===== config.mk =====
export PLATFORM = asap7
export DESIGN_NAME = grf_wb_arbiter
export DESIGN_NICKNAME = d
export VERILOG_FILES = /design/src/rtl/grf_wb_arbiter.sv
export SDC_FILE = /design/constraint.sdc
export NUM_CORES = 1
export LEC_CHECK = 0
export BUFFER_PORTS_ARGS = -buffer_cell BUFx2_ASAP7_75t_R
export CORE_MARGIN = 2
export CORE_UTILIZATION = 40
export CORNER = TC
export CTS_CLUSTER_DIAMETER = 25
export CTS_CLUSTER_SIZE = 10
export DETAILED_ROUTE_END_ITERATION = 10
export PLACE_DENSITY_LB_ADDON = 0.05
export SLEW_MARGIN = 20
export SYNTH_ARGS = -nofsm -noshare
export SYNTH_HDL_FRONTEND = slang
export SYNTH_SLANG_ARGS = --single-unit

===== constraint.sdc =====
# times in ps, capacitances in fF
create_clock -name clk -period 700 [get_ports clk]
set_input_delay 70 -clock clk [delete_from_list [all_inputs] [get_ports clk]]
set_output_delay 70 -clock clk [all_outputs]
set_load 2 [all_outputs]

===== src/rtl/grf_wb_arbiter.sv =====
`default_nettype none
// ============================================================================
//  Module      : grf_wb_arbiter
//  Description : Sole driver of the GRF write port (A3/WD, A3==0 = no write).
//                Merges the W-stage pipeline write with an auxiliary
//                multi-cycle producer (MDU move-back, coprocessor reads).
//                Pipeline writes always win; aux writes are queued in a
//                small FIFO (valid/ready) and drain in idle cycles. A
//                pending-write query lets the hazard unit stall D-stage
//                reads of registers that are still queued.
//  Ports       : clk, reset (async, active-high)
//                pipe_a3/pipe_wd            W-stage write request
//                aux_valid/aux_ready/aux_a3/aux_wd   aux producer handshake
//                grf_a3/grf_wd              to GRF write port
//                query_a/query_hit          hazard-unit pending-write query
//                fifo_cnt                   occupied FIFO entries
//  Revision    : 1.0 - initial release
// ============================================================================
module grf_wb_arbiter #(
    parameter int DEPTH = 4,
    parameter int AW    = 2
) (
    input  logic          clk,
    input  logic          reset,
    input  logic [4:0]    pipe_a3,
    input  logic [31:0]   pipe_wd,
    input  logic          aux_valid,
    output logic          aux_ready,
    input  logic [4:0]    aux_a3,
    input  logic [31:0]   aux_wd,
    output logic [4:0]    grf_a3,
    output logic [31:0]   grf_wd,
    input  logic [4:0]    query_a,
    output logic          query_hit,
    output logic [AW:0]   fifo_cnt
);

    localparam logic [AW:0]   c_depth   = (AW+1)'(DEPTH);
    localparam logic [AW-1:0] c_ptr_one = AW'(1);
    localparam logic [AW:0]   c_cnt_one = (AW+1)'(1);

    logic [4:0]    r_a3 [DEPTH];
    logic [31:0]   r_wd [DEPTH];
    logic [AW-1:0] r_wr_ptr;
    logic [AW-1:0] r_rd_ptr;
    logic [AW:0]   r_cnt;

    logic          w_pipe_wr;
    logic          w_accept;
    logic          w_push;
    logic          w_pop;

    assign w_pipe_wr = (pipe_a3 != 5'd0);
    // Ready depends on registered occupancy only, never on a same-cycle pop.
    assign aux_ready = !reset && (r_cnt < c_depth);
    assign w_accept  = aux_valid && aux_ready;
    // A write to $0 completes the handshake but is dropped.
    assign w_push    = w_accept && (aux_a3 != 5'd0);
    assign w_pop     = !w_pipe_wr && (r_cnt != '0);
    assign fifo_cnt  = r_cnt;

    // Write-port select: pipeline first, then FIFO head, else no write.
    always_comb begin
        grf_a3 = 5'd0;
        grf_wd = 32'd0;
        if (reset || w_pipe_wr) begin
            grf_a3 = pipe_a3;
            grf_wd = pipe_wd;
        end else if (r_cnt != '0) begin
            grf_a3 = r_a3[r_rd_ptr];
            grf_wd = r_wd[r_rd_ptr];
        end
    end

    // Free and popped slots always hold a3==0, so a non-zero a3 marks a live entry.
    always_comb begin
        query_hit = 1'b0;
        for (int i = 0; i < DEPTH; i++) begin
            if ((r_a3[i] != 5'd0) && (r_a3[i] == query_a)) begin
                query_hit = 1'b1;
            end
        end
        if (reset || (query_a == 5'd0)) begin
            query_hit = 1'b0;
        end
    end

    // Entry destination fields. The pushed slot is never the target of a kill
    // (push wins), which keeps a same-cycle push younger than the pipe write.
    always_ff @(posedge clk or posedge reset) begin
        if (reset) begin
            for (int i = 0; i < DEPTH; i++) begin
                r_a3[i] <= 5'd0;
            end
        end else begin
            for (int i = 0; i < DEPTH; i++) begin
                if (w_push && (r_wr_ptr == AW'(i))) begin
                    r_a3[i] <= aux_a3;
                end else if ((w_pop && (r_rd_ptr == AW'(i))) ||
                             (w_pipe_wr && (r_a3[i] == pipe_a3))) begin
                    r_a3[i] <= 5'd0;
                end
            end
        end
    end

    // Data payload needs no reset: it is only visible while a3 is valid.
    always_ff @(posedge clk) begin
        for (int i = 0; i < DEPTH; i++) begin
            if (w_push && (r_wr_ptr == AW'(i))) begin
                r_wd[i] <= aux_wd;
            end
        end
    end

    always_ff @(posedge clk or posedge reset) begin
        if (reset) begin
            r_wr_ptr <= '0;
            r_rd_ptr <= '0;
            r_cnt    <= '0;
        end else begin
            if (w_push) begin
                r_wr_ptr <= r_wr_ptr + c_ptr_one;
            end
            if (w_pop) begin
                r_rd_ptr <= r_rd_ptr + c_ptr_one;
            end
            case ({w_push, w_pop})
                2'b10:   r_cnt <= r_cnt + c_cnt_one;
                2'b01:   r_cnt <= r_cnt - c_cnt_one;
                default: r_cnt <= r_cnt;
            endcase
        end
    end

endmodule
`default_nettype wire

=== Word level (Yosys, flattened, before mapping) ===
Memories as Yosys holds them, arrays and structs flattened.
Index checks and enable logic that the tools add are counted.

* Add/subtract/negate cells: 4
* Order comparisons: 2
* Equal/unequal tests: 16
* Mux-type cells: 38
* Bitwise gates (word level): 1
* Reductions and logical operators: 46

{| class="wikitable"
|+ Operator list
! cell !! number
|-
| $mux W32 || 5
|-
| $reduce_or A32 Y1 || 3
|-
| $mux W5 || 12
|-
| $eq A5 B5 Y1 || 8
|-
| $reduce_bool A5 Y1 || 6
|-
| $logic_and A1 B1 Y1 || 20
|-
| $mux W1 || 16
|-
| $bmux W5 S2 || 1
|-
| $eq A2 B2 Y1 const B || 5
|-
| $reduce_bool A2 Y1 || 5
|-
| $eq A2 B1 Y1 const B || 3
|-
| $logic_or A1 B1 Y1 || 6
|-
| $mux W2 || 3
|-
| $pmux W3 S2 || 1
|-
| $logic_not A5 Y1 || 1
|-
| $add A2 B1 Y2 const B || 2
|-
| $logic_not A2 Y1 || 2
|-
| $add A3 B1 Y3 const B || 1
|-
| $ge A3 B3 Y1 const B || 1
|-
| $lt A3 B3 Y1 const B || 1
|-
| $not A2 Y3 || 1
|-
| $reduce_bool A3 Y1 || 1
|-
| $sub A3 B1 Y3 const B || 1
|-
| $logic_not A1 Y1 || 2
|}

* Register bits after elaboration: 27
* RAM bits: 128
* Bits of input ports: 82
* Output and inout port bits: 42
* Logic and storage cells: 115
* Memories kept: 1

{| class="wikitable"
|+ Memories
! name !! words !! bits a word !! read ports !! clocked after memory_dff !! write ports !! line !! source
|-
| r_wd || 4 || 32 || 1 || 0 || 1 || 43 || <nowiki>logic [31:0] r_wd [DEPTH];</nowiki>
|}

=== Logic depth before layout (Yosys ltp) ===
Gate-level depths: netlist of run 1.

* Depth after elaboration: 11
* Gate-level depth with buffers: 8
* Depth with buffers taken out: 5

=== Least setup slack after synthesis of run 1 ===
OpenSTA, ideal clock, no wires.

* Path kind: register to output
* Start point: register r_rd_ptr[0]
* End point: output port grf_wd[10]
* Data arrival time: 253.0 ps
* Data required time: 630.0 ps
* Path slack: 377.0 ps
* Stages on the path, launching flop included: 7
* Path buffers: 2
* Path through: DFFASRHQNx1 > BUFx2 > INVx1 > BUFx2 > OAI21x1 > AO21x1 > AO32x1

* Longest elaborated chain between the ends: 3

{| class="wikitable"
|+ Ends and longest elaborated chain
! item !! line !! source
|-
| start: declaration || 45 || <nowiki>logic [AW-1:0] r_rd_ptr;</nowiki>
|-
| start signal: assignment || 126 || <nowiki>r_rd_ptr <= r_rd_ptr + c_ptr_one;</nowiki>
|-
| $mem_v2 Z4 W32 || - ||
|-
| $mux W32 || 69 || <nowiki>end else if (r_cnt != '0) begin</nowiki>
|-
| $mux W32 || 66 || <nowiki>if (reset || w_pipe_wr) begin</nowiki>
|-
| end: declaration || 32 || <nowiki>output logic [31:0] grf_wd,</nowiki>
|}

No other way between the ends.

=== Worst setup path in the final report of run 1 ===
* Start point: register r_rd_ptr[0]
* End point: output port grf_wd[27]

The elaborated chain is that of the path after synthesis.

==> impl_metrics.yaml, run 1 <==
outcome:
  status: "completed"
timing:
  slew-limit-headroom: 0.308
  maxSlewViolCount: 0
  worst_pin_slew_ps: 222
  clock_skew_ps: 5.57
  setup_viol: 0
  fin_tns_setup_ps: 0
  period_minus_slack_ps: 474
  fmax_mhz: 2110
  hold_violations: 0
  min_period_over_period: 0.677
  rsz0062_at_grt: "no"
power:
  ir_drop_mv: 3.09
  p_leak_nw: 99.7
  total_power_w: 0.00156
  pwr_density_cell_nw_per_um2: 11700
clocking:
  postCtsSetupRepairBufs: 0
  cts_tree: "done"
  clk_pin_slew_worst_paths_ps: 21
  hold_buffers: 0
  clock_path_buffers: 2
  post_cts_resized: 0
  cts_made_buffers: 17
  cts_htree_levels: 4
  cts-root-buf: "BUFx4"
  cts.sinks: 155
  insertion_delay_ps: 85
finish:
  areaGrowthSynthToFinish_pct: 13.2
  seq_area_um2: 47.6
  fin_nets: 1079
  drive_gt1_frac: 0.297
  multi_input_area_um2: 60.6
  fin_area_um2: 133
  antennaDiodeCount: 0
  fin_cells: 1134
  num-fill-cells: 1554
synth:
  synth_seq_cells: 155
  ys_seq_area_frac: 0.406
  synth_cells: 888
  syn_area_per_cell_um2: 0.132
  yosys-top-cells-count: "181 x AO21x1, 146 x NOR2x1, 128 x DFFHQNx1"
  yosys_warnings: 1
  yosysMostFrequentCell: "AO21x1"
  synth_top_area_frac: 0.319
  netlist_top_cells_area: "DFFHQNx1 32%, AO21x1 14%, NOR2x1 11%"
  yosys.area.top_type: "DFFHQNx1"
  yosysUniqueCellTypes: 33
  syn-cell-area_um2: 117
  synth_ff_type: "DFFHQNx1"
  async_flop_share: 0.174
worst_setup_path:
  arrival_ps: 404
  critPathMaxFanout: 120
  critPathTopFamily: "buffers and inverters"
  crit_type: "reg2out"
  worst-path-buf-inv: 2
  cp-start-kind: "flop"
  worstPathCellList: "BUFx6f > OR2x2 > OAI21x1 > AO21x1 > AO32x1 > BUFx2"
  cp_slowest_cell: "BUFx6f"
  worstPathRequired_ps: 630
  max_stage_delay_ps: 69
  cp-end-kind: "output port"
floorplanning:
  die-width_um: 21.1
  core_um2: 285
  rows: 62
  start_util: 0.411
  die_h_um: 21.1
  die_area_um2: 446
  ios: 124
drt:
  drc: 0
  drtIter0Drc: 160
  drt-total-wl_um: 2680
  antenna_left: 0
  vias: 7973
  dr.pass1.iters: 4
  viasPerCell: 7.03
  post_drt_wl_per_cell_um: 2.36
global_route:
  grt_use_total: 0.0711
  grt_pass1_wl_um: 4080
  grt_pass1_vias: 7188
  grt_overflow: 0
  grt_max_degree: 121
placement:
  dpl_cell_area_um2: 126
  dp_hpwl_um: 1740
  io_buffers: 123
  place_congestion: 0.520
  dp.cells: 1102
worst_hold_path:
  hp-class: "in2reg"
flow_run:
  maxCapViolCount: 0
==> layout make-up <==
| class | instances | share of cell area |
|---|---|---|
| tie | 27 | 0.00890 |
| tap | 124 | 0.0273 |
| sequential | 155 | 0.358 |
| clock inverter | 11 | 0.0168 |
| inverter | 56 | 0.0187 |
| multi-input combinational | 604 | 0.457 |
| clock buffer | 21 | 0.0358 |
| timing repair buffer | 136 | 0.0770 |
==> cells in the final DEF (no fill, tap or decap), drive strengths merged, types with 32 or more instances in the layout <==
cell    Yosys  layout
AO21      181     181
BUF        72     157
NOR2      146     146
DFFHQN    128     128
INV        56      62
NAND2      38      38
OA211      38      38
OR2        34      34
OAI21      32      32
AO32       32      32
==> final timing paths <==
kind / from / end / slack [ps] / cells past startpoint
max: r_rd_ptr[0] / grf_wd[27] / 226 / 6
min in group asynchronous: reset / r_a3[19] / 37 / 3
max reg2reg: fifo_cnt[2] / r_wd[3][2] / 302 / 5
min reg2reg: r_wd[1][31] / r_wd[1][31] / 71 / 2
min: aux_wd[24] / r_wd[1][24] / 8 / 2
max in group asynchronous: reset / r_a3[14] / 612 / 3
==> logic make-up (layout without fill, tap and decap cells) <==
logic type                Yosys count  after routing  share of synthesized area
and+or+nand+nor                   247            247                      0.187
buffers and inverters             128            224                     0.0762
AOI/OAI and AO/OA                 320            320                      0.280
xor gates and xnor gates           37             37                     0.0506
other                               1             27                   0.000373
DFF                               155            155                      0.406
==> where the power goes <==
part	switching, W	internal, W
Sequential	0.000126	0.000502
Clock	0.000120	0.000155
Combinational	0.000288	0.000367
==> registers in the layout, indices dropped and copies added, names as in the netlist <==
name / count
r_wr_ptr: 2
r_rd_ptr: 2
r_wd: 128
fifo_cnt: 3
r_a3: 20
==> metrics by stage <==
step,worst slack [ps],hold slack [ps],utilization
floorplan,377,68.1,-
detailed placement,266,70.5,0.441
global route,208,3.42,0.466
finish,226,8.28,0.466
global placement,271,71.1,0.441
CTS,232,6.34,0.466
==> routing by layer <==
| layer | vias to the layer above | share of wire | wire (um) | GRT usage |
|---|---|---|---|---|
| M4 | 78 | 0.067 | 178 | 0.0240 |
| M2 | 4353 | 0.46 | 1230 | 0.174 |
| M6 | 0 | 0 | 0 | 0 |
| M3 | 304 | 0.44 | 1180 | 0.129 |
| M5 | 0 | 0.034 | 90 | 0.0207 |
| M1 | 3238 | - | - | - |
| M7 | - | 0 | 0 | 0 |
(Power assumes the default switching activity.)
==> run 2: changes to the inputs <==
Settings changed: ABC_AREA set to 1.
Clock period 700 ps to 410 ps, I/O delays scaled along.
==> run 2 against run 1 <==
Combinational power increased by 56%. Sequential power rose by 64%. Register-to-register slack got worse by 210 ps. Final area increased by 7.2%. Count of clock-buffer cells in the layout rose by 2. Critical endpoint is now grf_wd[31].
==> impl_metrics.yaml, run 2 <==
clocking:
  cts_htree_levels: 4
  cts_tree: "done"
  cts-root-buf: "BUFx4"
  insertion_delay_ps: 86
  clock_path_buffers: 2
  clk_pin_slew_worst_paths_ps: 17
  cts_made_buffers: 17
  cts.sinks: 155
timing:
  clock_skew_ps: 5.58
  fmax_mhz: 2440
  slew-limit-headroom: 0.482
  worst_pin_slew_ps: 166
  rsz0062_at_grt: "no"
  period_minus_slack_ps: 409
  min_period_over_period: 0.999
  maxSlewViolCount: 0
  worst_slack_ps: 0.506
  setup_viol: 0
  hold_violations: 0
  fin_tns_setup_ps: 0
worst_setup_path:
  crit_type: "reg2out"
  arrival_ps: 368
  critPathMaxFanout: 77
  cpMostUsedCell: "AO21x1"
  timing.rr.end: "r_wd[1][13]"
  cp-start-kind: "flop"
  r2r_slack_ps: 88
  cp-end-kind: "output port"
  rr_worst_depth: 8
  reg2reg_from: "fifo_cnt[2]"
  worstPathCellList: "BUFx8 > AO21x1 > AO21x1 > AO21x1 > OAI21x1 > BUFx2"
  worstPathRequired_ps: 369
  cp_slowest_cell: "DFFASRHQNx1"
  max_stage_delay_ps: 73
drt:
  post_drt_wl_per_cell_um: 2.21
  dr.pass1.iters: 2
  drtIter0Drc: 129
  viasPerCell: 6.69
  vias: 8489
  drc: 0
  drt-total-wl_um: 2800
  antenna_left: 0
global_route:
  grt_pass1_vias: 7921
  use_m2: 0.176
  grt_pass1_wl_um: 4330
  grt.busiest_layer: "M2"
  grt_max_degree: 78
  grt_overflow: 0
  grt_use_total: 0.0740
  use_m3: 0.144
  grt_use_m4: 0.0196
synth:
  yosysUniqueCellTypes: 29
  ys_seq_area_frac: 0.392
  synth_top_area_frac: 0.308
  syn_area_per_cell_um2: 0.129
  synth_cells: 942
  synth_ff_type: "DFFHQNx1"
  synth_seq_cells: 155
  async_flop_share: 0.174
  yosys_warnings: 1
  yosys-top-cells-count: "314 x AO21x1, 152 x NOR2x1, 128 x DFFHQNx1"
  yosys.area.top_type: "DFFHQNx1"
  netlist_top_cells_area: "DFFHQNx1 31%, AO21x1 23%, NOR2x1 11%"
  yosysMostFrequentCell: "AO21x1"
  syn-cell-area_um2: 121
finish:
  antennaDiodeCount: 0
  areaGrowthSynthToFinish_pct: 17.3
  top_register: "r_wd"
  layout_common_cells: "314 x AO21x1, 192 x BUFx2, 152 x NOR2x1"
  drive_gt1_frac: 0.272
  num-fill-cells: 1669
  largest_reg_flops: 128
  fin_nets: 1211
  fin_cells: 1268
  final_common_cell: "AO21x1"
floorplanning:
  rows: 63
  die_h_um: 21.4
  core_um2: 295
  start_util: 0.411
  ios: 124
  die-width_um: 21.4
  die_area_um2: 459
placement:
  io_buffers: 123
  dp_hpwl_um: 1870
  place_congestion: 0.547
  dp.cells: 1164
  pre_cts_ws_ps: 76.4
power:
  ir_drop_mv: 5.52
  pwr_density_cell_nw_per_um2: 17700
  p_leak_nw: 111
flow_run:
  maxCapViolCount: 0
worst_hold_path:
  hp-class: "in2async"
outcome:
  status: "completed"
-- run 2: cell types whose count changed after synthesis, moves of 7 or more --
cell     change
AO21x1     +133
OA211x2     -38
OR2x2       -34
AO32x1      -32
XOR2x2      +23
OAI21x1     +22
XNOR2x2     -20
NAND2x1     +16
AO22x1      -10
AO22x2      -10
AND4x1       -7
NAND2x2      +7
OR5x1        -7
-- run 2: stage by stage --
stage,utilization,total power [W],cell area [um2],hold slack (ps)
finish,0.482,0.00252,142,5.54
global route,0.482,0.00262,142,2.58
CTS,0.482,0.00253,142,3.10
detailed placement,0.444,0.00206,131,69.6
global placement,0.444,0.00206,131,69.0
floorplan,-,0.00193,122,34.9
-- run 2: report_power, final --
group | total (W) | switching, W | internal [W]
Clock | 0.000466 | 0.000187 | 0.000279
Sequential | 0.00103 | 0.000188 | 0.000846
Combinational | 0.00102 | 0.000458 | 0.000562
-- run 2: worst max-delay path by stage --
| stage | to | cells past startpoint | slack, ps | from |
|---|---|---|---|---|
| 6_report | grf_wd[31] | 6 | 0.5 | r_rd_ptr[0] |
| 3_5_place_dp | grf_wd[12] | 7 | 76 | fifo_cnt[2] |
| 5_1_grt | grf_wd[11] | 7 | 0.7 | fifo_cnt[1] |
| 4_1_cts | grf_wd[30] | 7 | 10 | r_rd_ptr[0] |
| 2_1_floorplan | grf_wd[10] | 7 | 123 | fifo_cnt[2] |
| 3_3_place_gp | grf_wd[13] | 7 | 79 | fifo_cnt[2] |
-- run 2: cells by family (layout without fill, tap and decap cells) --
group | after synthesis | in the layout | synth area share
compound gates | 379 | 379 | 0.291
xor+xnor | 40 | 40 | 0.0529
buf+inv | 124 | 298 | 0.0722
flops | 155 | 155 | 0.392
other cells | 1 | 27 | 0.000361
simple gates | 243 | 243 | 0.192
-- run 2: area by class of cell --
cell class	count	area (um2)	area share
Multi-Input combinational cell	662	65.0	0.457
Sequential cell	155	47.6	0.334
Inverter	53	2.48	0.0174
Tap cell	126	3.67	0.0258
Clock inverter	9	0.816	0.00574
Clock buffer	23	5.21	0.0366
Tie cell	27	1.18	0.00830
Timing Repair Buffer	213	16.4	0.115
-- run 2: critical path, delay by kind of cell, from the launching register on --
| kind | cells | cell delay [ps] |
|---|---|---|
| AOI/OAI and AO/OA | 4 | 99 |
| buffers and inverters | 2 | 78 |
| DFF | 1 | 73 |
-- run 2: per-layer routing --
layer  wire (um)  share of wire
M2          1260           0.45
M3          1300           0.46
M4           146          0.052
M5            93          0.033
M6             0              0
M7             0              0
-- run 2: what timing repair did --
action | 4_1_cts | 5_1_grt
setup endpoints to repair | 37 | 32
endpoints found under the hold margin | 148 | 0
hold buffers | 69 | 0
setup buffers | 1 | 2
resized for setup | 2 | 2
pin swaps | 0 | 0
==> run 3: changes to the inputs <==
Settings changed: ABC_AREA 1 to not set, GPL_TIMING_DRIVEN set to 1, MAX_ROUTING_LAYER set to M5.
==> run 3 against run 2 <==
Via count shrank 0.88%. Non-clock buffer count grew 5. Hold slack lost 1.3 ps. Largest power group is now combinational logic. Final area shrank 2.1%. Sequential power grew 4%. Utilization grew 0.66 points. Flip-flop and latch count is the same. Critical path depth is the same. Critical path type unchanged. Fmax grew 4.6%. First-iteration DRC count grew 47%.
==> impl_metrics.yaml, run 3 (synthesis results as in run 1) <==
clocking:
  cts_made_buffers: 17
  clock_path_buffers: 2
  cts.sinks: 155
  insertion_delay_ps: 86
  cts_htree_levels: 4
  cts_tree: "done"
  clk_pin_slew_worst_paths_ps: 18
  cts-root-buf: "BUFx4"
timing:
  fin_tns_setup_ps: 0
  fmax_mhz: 2550
  clock_skew_ps: 7.27
  slew-limit-headroom: 0.422
  rsz0062_at_grt: "no"
  setup_viol: 0
  hold_violations: 0
  period_minus_slack_ps: 392
  maxSlewViolCount: 0
  min_period_over_period: 0.955
  worst_pin_slew_ps: 185
finish:
  top_register: "r_wd"
  drive_gt1_frac: 0.351
  fin_nets: 1161
  largest_reg_flops: 128
  areaGrowthSynthToFinish_pct: 18.9
  num-fill-cells: 1546
  antennaDiodeCount: 0
  final_common_cell: "BUFx2"
  final_core_util: 0.489
  fin_area_um2: 139
  layout_common_cells: "199 x BUFx2, 181 x AO21x1, 146 x NOR2x1"
worst_setup_path:
  arrival_ps: 351
  cp_slowest_cell: "OA211x2"
  cp-start-kind: "flop"
  worstPathCellList: "INVx1 > BUFx3 > OA211x2 > AO21x1 > AO32x1 > BUFx2"
  r2r_slack_ps: 90
  worstPathRequired_ps: 369
  startpoint: "r_rd_ptr[1]"
  cp-endpoint: "grf_wd[18]"
  critPathTopFamily: "compound AO/OA/AOI/OAI gates"
  rr_worst_depth: 4
  max_stage_delay_ps: 61
  timing.rr.end: "r_a3[8]"
  cp-end-kind: "output port"
  critPathMaxFanout: 38
  crit_type: "reg2out"
  cp.depth: 6
  worst-path-buf-inv: 3
  reg2reg_from: "fifo_cnt[2]"
drt:
  m2_length_um: 1250
  antenna_left: 0
  drt-total-wl_um: 2760
  post_drt_wl_per_cell_um: 2.27
  drtIter0Drc: 190
  route.m4.wl_um: 177
  route.m3.wl_um: 1230
  dr.pass1.iters: 4
  vias: 8414
  drc: 0
  viasPerCell: 6.92
power:
  pwr_density_cell_nw_per_um2: 19100
  ir_drop_mv: 5.91
  total_power_w: 0.00266
  p_leak_nw: 106
outcome:
  status: "completed"
placement:
  place_congestion: 0.573
  dpl_cell_area_um2: 126
  dp_hpwl_um: 1780
  io_buffers: 123
global_route:
  grt_use_total: 0.0938
  grt_pass1_vias: 7794
  grt_max_degree: 99
  grt_pass1_wl_um: 4170
  grt_overflow: 0
floorplanning:
  die_h_um: 21.1
  rows: 62
  die-width_um: 21.1
  start_util: 0.411
  core_um2: 285
  ios: 124
  die_area_um2: 446
flow_run:
  maxCapViolCount: 0
worst_hold_path:
  hp-class: "in2async"
-- run 3: metrics by stage --
step           hold WS, ps  cells  setup WS, ps
3_5_place_dp          70.3   1107          70.9
2_1_floorplan         49.2    914           116
5_1_grt               1.09   1216          1.91
6_report              4.21   1216          18.4
3_3_place_gp          70.6   1107          74.6
4_1_cts              0.602   1210          7.68
-- run 3: power by group --
group	switching (W)	leakage [nW]	total, W	internal, W
Clock	0.000206	7.49	0.000417	0.000211
Combinational	0.000508	65.0	0.00117	0.000660
Sequential	0.000214	33.9	0.00107	0.000858
Total	0.000928	106	0.00266	0.00173
-- run 3: timing repair --
| action | in CTS | in global routing |
|---|---|---|
| setup buffers | 0 | 1 |
| setup endpoints to repair | 25 | 18 |
| hold endpoints to repair | 148 | 11 |
| resized for setup | 2 | 6 |
| hold buffers | 71 | 4 |
| gates cloned | 0 | 1 |
-- run 3: worst reg2reg max path: cells and delay by family, from the launching register on --
kind	cells	stage delay (ps)
compound gates	1	49
buf+inv	1	59
flops	1	77
simple gates	2	115
-- run 3: how the worst min path moves through the flow --
stage / start / end / slack (ps) / cells past startpoint
2_1_floorplan: aux_wd[0] / r_wd[0][0] / 49 / 1
3_3_place_gp: r_wd[1][31] / r_wd[1][31] / 71 / 2
3_5_place_dp: r_wd[1][31] / r_wd[1][31] / 70 / 2
4_1_cts: aux_a3[3] / r_a3[18] / 0.6 / 3
5_1_grt: aux_a3[0] / r_a3[10] / 1 / 3
6_report: reset / fifo_cnt[1] / 4 / 3
-- run 3: layer usage --
metal | vias up | GRT usage | share of wire
M5 | 0 | 0.0227 | 0.037
M1 | 3402 | - | -
M4 | 76 | 0.0220 | 0.064
M3 | 330 | 0.133 | 0.45
M6 | 0 | - | 0
M7 | - | - | 0
M2 | 4606 | 0.176 | 0.45
-- run 3: cell type report --
cell class | instances | area [um2] | share of cell area
clock inverters | 12 | 2.73 | 0.0196
multi-input cells | 604 | 60.7 | 0.436
well taps | 124 | 3.62 | 0.0260
clock buffers | 20 | 3.76 | 0.0270
tie cells | 27 | 1.18 | 0.00848
inverters | 56 | 2.49 | 0.0179
repair buffers | 218 | 17.2 | 0.124
flip-flops and latches | 155 | 47.6 | 0.341
